[config.mk]
export PLATFORM = asap7
export DESIGN_NAME = rps_match_scorer_flat
export DESIGN_NICKNAME = d
export VERILOG_FILES = /design/src/rtl/rps_match_scorer_if.sv /design/src/rtl/rps_match_scorer.sv /design/src/flat_wrapper.sv
export SDC_FILE = /design/constraint.sdc
export NUM_CORES = 1
export LEC_CHECK = 0
export BUFFER_PORTS_ARGS = -buffer_cell BUFx2_ASAP7_75t_R
export CAP_MARGIN = 5
export CORE_MARGIN = 1
export CORE_UTILIZATION = 51
export CORNER = TC
export CTS_CLUSTER_SIZE = 24
export DETAILED_ROUTE_END_ITERATION = 6
export PLACE_DENSITY = 0.76
export SLEW_MARGIN = 20
export SYNTH_ARGS = -nofsm -noshare
export SYNTH_HDL_FRONTEND = slang
export SYNTH_SLANG_ARGS = --single-unit
[constraint.sdc]
# times in ps, capacitances in fF
create_clock -name clk -period 335 [get_ports clk]
set_input_delay 67 -clock clk [delete_from_list [all_inputs] [get_ports clk]]
set_output_delay 67 -clock clk [all_outputs]
set_load 0.5 [all_outputs]
[src/rtl/rps_match_scorer_if.sv]
// Verdict handshake between the round judge (master) and the match scorer (slave).
interface rps_match_scorer_if;
  logic       result_valid;
  logic [1:0] result;
  logic       result_ready;

  modport master (output result_valid, output result, input result_ready);
  modport slave  (input result_valid, input result, output result_ready);
endinterface

[src/rtl/rps_match_scorer.sv]
// Match scorekeeper for stone-paper-scissors: counts round verdicts, declares a
// winner at WIN_TARGET wins and holds the result until a new match is requested.
module rps_match_scorer #(
  parameter int WIN_TARGET = 3
) (
  input  logic                 clk,
  input  logic                 rst_n,
  input  logic                 i_ena,
  input  logic                 i_clear,
  rps_match_scorer_if.slave    if_verdict,
  output logic [3:0]           o_p1_score,
  output logic [3:0]           o_p2_score,
  output logic [3:0]           o_tie_count,
  output logic [3:0]           o_invalid_count,
  output logic [3:0]           o_round_no,
  output logic                 o_match_over,
  output logic [1:0]           o_match_winner,
  output logic                 o_match_done
);

  typedef enum logic [1:0] {
    S_IDLE = 2'd0,
    S_PLAY = 2'd1,
    S_OVER = 2'd2
  } state_t;

  localparam logic [3:0] L_TARGET = 4'(WIN_TARGET);

  state_t     r_state, w_state_next;
  logic [3:0] r_p1, w_p1_next;
  logic [3:0] r_p2, w_p2_next;
  logic [3:0] r_tie, w_tie_next;
  logic [3:0] r_inv, w_inv_next;
  logic [3:0] r_round, w_round_next;
  logic [1:0] r_winner, w_winner_next;
  logic       r_done, w_done_next;
  logic       w_ready;
  logic       w_accept;

  function automatic logic [3:0] sat_inc(input logic [3:0] v);
    return (v == 4'hF) ? v : v + 4'd1;
  endfunction

  assign w_ready  = i_ena & (r_state != S_OVER);
  // clear wins over a verdict arriving in the same cycle
  assign w_accept = w_ready & if_verdict.result_valid & ~i_clear;

  always_comb begin
    w_state_next  = r_state;
    w_p1_next     = r_p1;
    w_p2_next     = r_p2;
    w_tie_next    = r_tie;
    w_inv_next    = r_inv;
    w_round_next  = r_round;
    w_winner_next = r_winner;
    w_done_next   = 1'b0;
    if (i_ena && i_clear) begin
      w_state_next  = S_IDLE;
      w_p1_next     = 4'd0;
      w_p2_next     = 4'd0;
      w_tie_next    = 4'd0;
      w_inv_next    = 4'd0;
      w_round_next  = 4'd0;
      w_winner_next = 2'b00;
    end else if (w_accept) begin
      case (if_verdict.result)
        2'b01: begin
          w_p1_next    = r_p1 + 4'd1;
          w_round_next = sat_inc(r_round);
          if (r_p1 + 4'd1 == L_TARGET) begin
            w_state_next  = S_OVER;
            w_winner_next = 2'b01;
            w_done_next   = 1'b1;
          end else begin
            w_state_next = S_PLAY;
          end
        end
        2'b10: begin
          w_p2_next    = r_p2 + 4'd1;
          w_round_next = sat_inc(r_round);
          if (r_p2 + 4'd1 == L_TARGET) begin
            w_state_next  = S_OVER;
            w_winner_next = 2'b10;
            w_done_next   = 1'b1;
          end else begin
            w_state_next = S_PLAY;
          end
        end
        2'b00: begin
          w_tie_next   = sat_inc(r_tie);
          w_round_next = sat_inc(r_round);
          w_state_next = S_PLAY;
        end
        default: begin
          // invalid verdicts are tallied but never advance the match
          w_inv_next = sat_inc(r_inv);
        end
      endcase
    end
  end

  always_ff @(posedge clk or negedge rst_n) begin
    if (!rst_n) begin
      r_state  <= S_IDLE;
      r_p1     <= 4'd0;
      r_p2     <= 4'd0;
      r_tie    <= 4'd0;
      r_inv    <= 4'd0;
      r_round  <= 4'd0;
      r_winner <= 2'b00;
      r_done   <= 1'b0;
    end else begin
      r_state  <= w_state_next;
      r_p1     <= w_p1_next;
      r_p2     <= w_p2_next;
      r_tie    <= w_tie_next;
      r_inv    <= w_inv_next;
      r_round  <= w_round_next;
      r_winner <= w_winner_next;
      r_done   <= w_done_next;
    end
  end

  assign if_verdict.result_ready = w_ready;
  assign o_p1_score      = r_p1;
  assign o_p2_score      = r_p2;
  assign o_tie_count     = r_tie;
  assign o_invalid_count = r_inv;
  assign o_round_no      = r_round;
  assign o_match_over    = (r_state == S_OVER);
  assign o_match_winner  = r_winner;
  assign o_match_done    = r_done;

endmodule

[src/flat_wrapper.sv]
// flat-port wrapper written by rule: the top's interface ports become plain ports
module rps_match_scorer_flat 
#(
  parameter int WIN_TARGET = 3
)
  (clk, rst_n, i_ena, i_clear, o_p1_score, o_p2_score, o_tie_count, o_invalid_count, o_round_no, o_match_over, o_match_winner, o_match_done, if_verdict_result_valid, if_verdict_result, if_verdict_result_ready);
  rps_match_scorer_if if_verdict_i ();
  input  logic clk;
  input  logic rst_n;
  input  logic i_ena;
  input  logic i_clear;
  output logic [3:0] o_p1_score;
  output logic [3:0] o_p2_score;
  output logic [3:0] o_tie_count;
  output logic [3:0] o_invalid_count;
  output logic [3:0] o_round_no;
  output logic o_match_over;
  output logic [1:0] o_match_winner;
  output logic o_match_done;
  input wire logic [$bits(if_verdict_i.result_valid)-1:0] if_verdict_result_valid;
  input wire logic [$bits(if_verdict_i.result)-1:0] if_verdict_result;
  output wire logic [$bits(if_verdict_i.result_ready)-1:0] if_verdict_result_ready;
  assign if_verdict_i.result_valid = if_verdict_result_valid;
  assign if_verdict_i.result = if_verdict_result;
  assign if_verdict_result_ready = if_verdict_i.result_ready;
  rps_match_scorer #(.WIN_TARGET(WIN_TARGET)) u_core (.clk(clk), .rst_n(rst_n), .i_ena(i_ena), .i_clear(i_clear), .if_verdict(if_verdict_i), .o_p1_score(o_p1_score), .o_p2_score(o_p2_score), .o_tie_count(o_tie_count), .o_invalid_count(o_invalid_count), .o_round_no(o_round_no), .o_match_over(o_match_over), .o_match_winner(o_match_winner), .o_match_done(o_match_done));
endmodule
==> results of run 1 <==
-- synth_stat cells --
| master | n |
|---|---|
| OAI21x1_ASAP7_75t_R | 4 |
| AND2x2_ASAP7_75t_R | 6 |
| OA211x2_ASAP7_75t_R | 7 |
| INVx2_ASAP7_75t_R | 1 |
| OR2x2_ASAP7_75t_R | 3 |
| INVx3_ASAP7_75t_R | 1 |
| NOR2x1_ASAP7_75t_R | 3 |
| AND3x2_ASAP7_75t_R | 1 |
| BUFx2_ASAP7_75t_R | 1 |
| OA21x2_ASAP7_75t_R | 3 |
| AND5x1_ASAP7_75t_R | 2 |
| AOI211x1_ASAP7_75t_R | 1 |
| AND4x1_ASAP7_75t_R | 1 |
| OR4x1_ASAP7_75t_R | 10 |
| AND3x1_ASAP7_75t_R | 8 |
| OR3x1_ASAP7_75t_R | 9 |
| BUFx6f_ASAP7_75t_R | 1 |
| XNOR2x2_ASAP7_75t_R | 3 |
| TIEHIx1_ASAP7_75t_R | 1 |
| AOI21x1_ASAP7_75t_R | 5 |
| NAND2x1_ASAP7_75t_R | 13 |
| AO21x1_ASAP7_75t_R | 6 |
| DFFASRHQNx1_ASAP7_75t_R | 25 |
| BUFx3_ASAP7_75t_R | 2 |
| INVx1_ASAP7_75t_R | 28 |
| OR5x1_ASAP7_75t_R | 3 |
-- worst max-delay path, stage by stage (launching register included) --
cell and delay, ps:
DFFASRHQNx1_ASAP7_75t_R 77, AO21x1_ASAP7_75t_R 50, INVx3_ASAP7_75t_R 21, BUFx2_ASAP7_75t_R 22
-- flip-flops by register name (all words and copies together) (netlist names) --
register,flops
u_core.o_match_winner,2
u_core.o_p2_score,4
u_core.o_p1_score,4
u_core.o_tie_count,4
u_core.o_match_done,1
u_core.r_state,2
u_core.o_round_no,4
u_core.o_invalid_count,4
-- power groups by stage --
stage          Sequential, W   Clock, W  Combinational, W
3_5_place_dp       0.0000587          0         0.0000228
6_report           0.0000567  0.0000379         0.0000228
4_1_cts            0.0000567  0.0000387         0.0000229
3_3_place_gp       0.0000586          0         0.0000226
2_1_floorplan      0.0000581          0         0.0000162
5_1_grt            0.0000569  0.0000403         0.0000243
-- area by class of cell --
cell class	count	area, um2	share of cell area (%)
Multi-Input combinational cell	88	8.84	35.9
Sequential cell	25	9.48	38.5
Tie cell	25	1.09	4.45
Inverter	30	1.36	5.51
Timing Repair Buffer	31	2.26	9.19
Clock buffer	4	0.292	1.19
Tap cell	44	1.28	5.22
-- routing by layer --
| metal | routed length (um) | part of all wire [%] |
|---|---|---|
| M6 | 0 | 0 |
| M5 | 21 | 5.5 |
| M4 | 32 | 8.4 |
| M2 | 128 | 33 |
| M3 | 201 | 52 |
| M7 | 0 | 0 |
-- stage by stage --
| step | total power (W) | hold slack [ps] | cells |
|---|---|---|---|
| floorplan | 0.0000743 | 45.8 | 172 |
| global placement | 0.0000812 | 61.3 | 243 |
| detailed placement | 0.0000815 | 61.7 | 243 |
| finish | 0.000117 | 24.8 | 247 |
| global route | 0.000122 | 27.3 | 247 |
| CTS | 0.000118 | 27.1 | 247 |
-- cells by family (layout without fill, tap and decap cells) --
logic type,after synthesis,in the layout,share of synthesized area [%]
DFF,25,25,47.1
xor gates and xnor gates,3,3,2.39
other,1,25,0.218
AOI/OAI and AO/OA,26,26,14.3
buffers and inverters,34,65,8.70
and+or+nand+nor,59,59,27.3
-- final timing paths --
| check | start | end | slack [ps] | depth (start not counted) |
|---|---|---|---|---|
| worst max-delay path | u_core.r_state[0] | if_verdict_result_ready | 47 | 3 |
| worst max register to register | u_core.r_state[0] | u_core.o_tie_count[3] | 73 | 4 |
| min in group clk | if_verdict_result_valid | u_core.o_match_done | 29 | 2 |
| worst min-delay path | rst_n | u_core.o_tie_count[2] | 25 | 1 |
| worst min register to register | u_core.o_tie_count[3] | u_core.o_tie_count[3] | 60 | 1 |
| max in group asynchronous | rst_n | u_core.o_p2_score[1] | 281 | 1 |
==> metrics.txt, run 1 <==
HPWL reported at the end of detailed placement=300 um; type of the setup path with the least slack=register to output port; GR Layer Usage M3=15.7%; most common cell after layout, fill and taps aside=BUFx2_ASAP7_75t_R; Peak Freq=3470 MHz; die boundary height=8.28 um; Setup TNS Final=0 ps; average vias per placed instance=6.27; layout cell share with drive strength beyond 1=29.6%; Via Count=1,549; remaining number of nets flagged by the antenna check after routing=0; clock tree skew after final layout=5.00 ps; most frequent cells in the layout=BUFx2_ASAP7_75t_R (35), INVx1_ASAP7_75t_R (28), DFFASRHQNx1_ASAP7_75t_R (25), TIEHIx1_ASAP7_75t_R (25), NAND2x1_ASAP7_75t_R (13); worst-case setup slack after placement=48.0 ps; worst slew margin relative to its limit=63.5%; Boundary Pins=32; row count=22; portion of synthesized cell area occupied by the leading cell type=47.1%; GR Util M2=14.1%; post-CTS setup-driven buffer insertion count=0; DRC violation count after routing=0; sequential cell area fraction in the yosys report=47.1%; leading cell types by total area after synthesis=DFFASRHQNx1_ASAP7_75t_R (47%), INVx1_ASAP7_75t_R (6.1%), NAND2x1_ASAP7_75t_R (5.7%); buffer levels on the longest clock path=2; count of state elements after synthesis=25; Clk network pwr share=32.3%; total track usage=7.18%; clk slew on worst S/H paths=42 ps; Worst Path Max Fanout=9; post-route cell area=24.6 um2; wire length of the first global-routing pass=632 um; Clk Latency, worst-skew pair=50 ps; netlist area before placement=20.1 um2; post-synth top area cell=DFFASRHQNx1_ASAP7_75t_R; count of instances resized after the clock tree is built=0; width of the die=8.28 um; count of clock tree sinks=25; net total in the final layout=211; cell area reported after detailed placement=24.3 um2; post-detailed-routing wire length=383 um; first-iteration detailed-routing DRC count=10; LEAKAGE=17.8 nW; post-synthesis cell type count=26; Least-Margin Pin Slew=117 ps; Max Cap Viol=0; final global-route overflow total=0; final weighted congestion of routability-driven global placement=0.486; average cell area after synthesis=0.136 um2; Root Driver=BUFx2_ASAP7_75t_R; power density over the cells=4780 nW/um2; die area=68.5 um2; Sw Ratio=36.6%; area inside the core boundary=36.9 um2; endpoint class of the critical path=output port; cell count after synthesis=148; Max VDD drop=1.81 mV; CTS H-tree depth=1; final core area utilization=66.7%; sequential group share of total power=48.3%; Tmin final=288 ps; initial cell density of the core=54.5%; unrepaired setup endpoints after global routing=false; highest-utilization routing layer at the global route stage=M3; Routed wire per std cell=1.55 um; number of hold buffers added after CTS=0; classification of the worst-slack hold path=primary input to asynchronous set/reset pin; number of iterations in the first detailed-routing pass=2; warnings from Yosys=1; startpoint type of the worst setup path=register; M4 layer usage reported by global route=1.97%; internal power contribution=0.0000744 W; clock tree from TritonCTS=built; clock buffer count from CTS=3; run status=completed; Area Growth Syn to Fin=22.3%; crit path DAT=221 ps; final setup margin=47.2 ps; fill count=208; pin count of the biggest net entering global routing=26; IO buf count=31; net switching power figure=0.0000430 W; Final setup violation count=0; number of global-route vias before repair=1,480; Hold Fails Final Rpt=0; final clock period utilization by the worst path=85.9%; pins over their slew limit=0; number of antenna cells inserted=0; combinational group share of total power=19.5%; required time at the endpoint of the critical path=268 ps
Note: power is estimated with default switching activity, not from simulation.
==> inputs of run 2 (changes only) <==
- CORE_UTILIZATION: 51 -> 55
- PLACE_DENSITY: 0.76 -> 0.81
==> run 2 against run 1 <==
  * Clock power is 31% higher
  * Critical path depth rose by 1
  * First-iteration DRC count grew to 7.9 times the previous value
==> metrics.txt, run 2 (synthesis results as in run 1) <==
unrepaired setup endpoints after global routing=false; Peak Freq=3450 MHz (-0.80%); row count=22 (unchanged); Reg2Reg Setup Slack=70 ps (-3 ps); width of the die=8.05 um (-2.8%); Hold Fails Final Rpt=0 (unchanged); clk slew on worst S/H paths=44 ps (+2 ps); average vias per placed instance=6.25 (-0.39%); required time at the endpoint of the critical path=268 ps (about the same); number of antenna cells inserted=0 (unchanged); worst slew margin relative to its limit=64.3% (+0.77 points); remaining number of nets flagged by the antenna check after routing=0 (unchanged); Max VDD drop=2.21 mV (+23%); layout cell share with drive strength beyond 1=29.6% (unchanged); Clk Latency, worst-skew pair=51 ps (+2 ps); worst hold margin=23.2 ps (-1.65 ps); wire length of the first global-routing pass=619 um (-2.1%); Area Growth Syn to Fin=23.0%; clock buffer count from CTS=3 (unchanged); fill count=194 (-6.7%); Max Cap Viol=0 (unchanged); Reg2Reg Depth=4 (unchanged); Worst Path Max Fanout=9 (unchanged); clock tree from TritonCTS=built; CTS H-tree depth=1 (unchanged); IO buf count=31 (unchanged); endpoint class of the critical path=output port; Boundary Pins=32 (unchanged); type of the setup path with the least slack=register to output port; net total in the final layout=211 (unchanged); post-CTS setup-driven buffer insertion count=0 (unchanged); LEAKAGE=18.1 nW (+1.3%); final clock period utilization by the worst path=86.6% (+0.69 points); number of global-route vias before repair=1,430 (-3.4%); number of hold buffers added after CTS=0 (unchanged); count of clock tree sinks=25 (unchanged); classification of the worst-slack hold path=primary input to asynchronous set/reset pin; buffer levels on the longest clock path=2 (unchanged); clock tree skew after final layout=4.59 ps (-0.410 ps); DRC violation count after routing=0 (unchanged); Least-Margin Pin Slew=114 ps (-2.46 ps); Setup TNS Final=0 ps (unchanged); pin count of the biggest net entering global routing=26 (unchanged); instance count after placement with tap cells included=243 (unchanged); pins over their slew limit=0 (unchanged); die area=64.7 um2 (-5.5%); number of iterations in the first detailed-routing pass=5 (+3); crit path DAT=223 ps (+2 ps); Tmin final=290 ps (+2.33 ps); area inside the core boundary=35.6 um2 (-3.5%); endpoint of the worst-slack reg-to-reg timing path=u_core.o_tie_count[3]; Via Count=1,543 (-0.39%); run status=completed; post-detailed-routing wire length=371 um (-3.1%); Final setup violation count=0 (unchanged); HPWL reported at the end of detailed placement=287 um (-4.1%); most common cell after layout, fill and taps aside=BUFx2_ASAP7_75t_R; Root Driver=BUFx2_ASAP7_75t_R; most frequent cells in the layout=BUFx2_ASAP7_75t_R (34), INVx1_ASAP7_75t_R (28), DFFASRHQNx1_ASAP7_75t_R (25), TIEHIx1_ASAP7_75t_R (25), NAND2x1_ASAP7_75t_R (13); final weighted congestion of routability-driven global placement=0.518 (+6.5%); count of non-filler cells in the finished layout=247 (unchanged); count of instances resized after the clock tree is built=0 (unchanged); total track usage=7.33% (+0.15 points); startpoint of the worst-slack reg-to-reg timing path=u_core.r_state[0]; power density over the cells=5220 nW/um2 (+9.3%); initial cell density of the core=56.5% (+2.0 points); startpoint type of the worst setup path=register; Routed wire per std cell=1.50 um (-3.1%); post-route cell area=24.7 um2 (+0.53%); first-iteration detailed-routing DRC count=79 (+69); die boundary height=8.05 um (-2.8%); final global-route overflow total=0 (unchanged); cell area reported after detailed placement=24.3 um2 (unchanged); Tot Pwr=0.000129 W (+9.9%)
==> run 2: worst max path at each step <==
stage          depth (start not counted)  slack, ps              start                      end
4_1_cts                                4         45  u_core.r_state[1]  if_verdict_result_ready
3_5_place_dp                           6         49              i_ena    u_core.o_tie_count[3]
6_report                               4         45  u_core.r_state[1]  if_verdict_result_ready
3_3_place_gp                           6         53              i_ena    u_core.o_tie_count[3]
5_1_grt                                4         37  u_core.r_state[1]  if_verdict_result_ready
2_1_floorplan                          7         89              i_ena    u_core.o_tie_count[3]
==> run 2: power breakdown <==
| part | internal, W | total (W) | switching [W] |
|---|---|---|---|
| clock network | 0.0000218 | 0.0000496 | 0.0000278 |
| logic | 0.00000854 | 0.0000229 | 0.0000144 |
| registers | 0.0000536 | 0.0000566 | 0.00000294 |
| total | 0.0000840 | 0.000129 | 0.0000451 |
==> run 2: per-layer routing <==
| layer | global-route usage [%] | wire [um] |
|---|---|---|
| M2 | 16.3 | 135 |
| M6 | 0 | 0 |
| M5 | 3.04 | 13 |
| M3 | 14.3 | 177 |
| M4 | 2.45 | 45 |
| M7 | 0 | 0 |
==> run 2: critical path, stage by stage, from the launching register on <==
cell and delay, ps:
DFFASRHQNx1_ASAP7_75t_R 64, INVx1_ASAP7_75t_R 17, AO21x1_ASAP7_75t_R 46, INVx3_ASAP7_75t_R 19
BUFx2_ASAP7_75t_R 23
==> run 2: through the flow <==
| step | util, % | setup slack, ps |
|---|---|---|
| finish | 69.5 | 44.8 |
| CTS | 69.5 | 44.9 |
| global placement | 68.3 | 52.7 |
| floorplan | - | 88.5 |
| detailed placement | 68.3 | 48.9 |
| global route | 69.5 | 37.3 |
==> run 2: area by class of cell <==
| cell class | instances | area (um2) | area share [%] |
|---|---|---|---|
| inverters | 30 | 1.36 | 5.48 |
| clock buffers | 4 | 0.423 | 1.71 |
| well taps | 44 | 1.28 | 5.19 |
| tie cells | 25 | 1.09 | 4.42 |
| flip-flops and latches | 25 | 9.48 | 38.3 |
| repair buffers | 31 | 2.26 | 9.14 |
| multi-input cells | 88 | 8.84 | 35.7 |
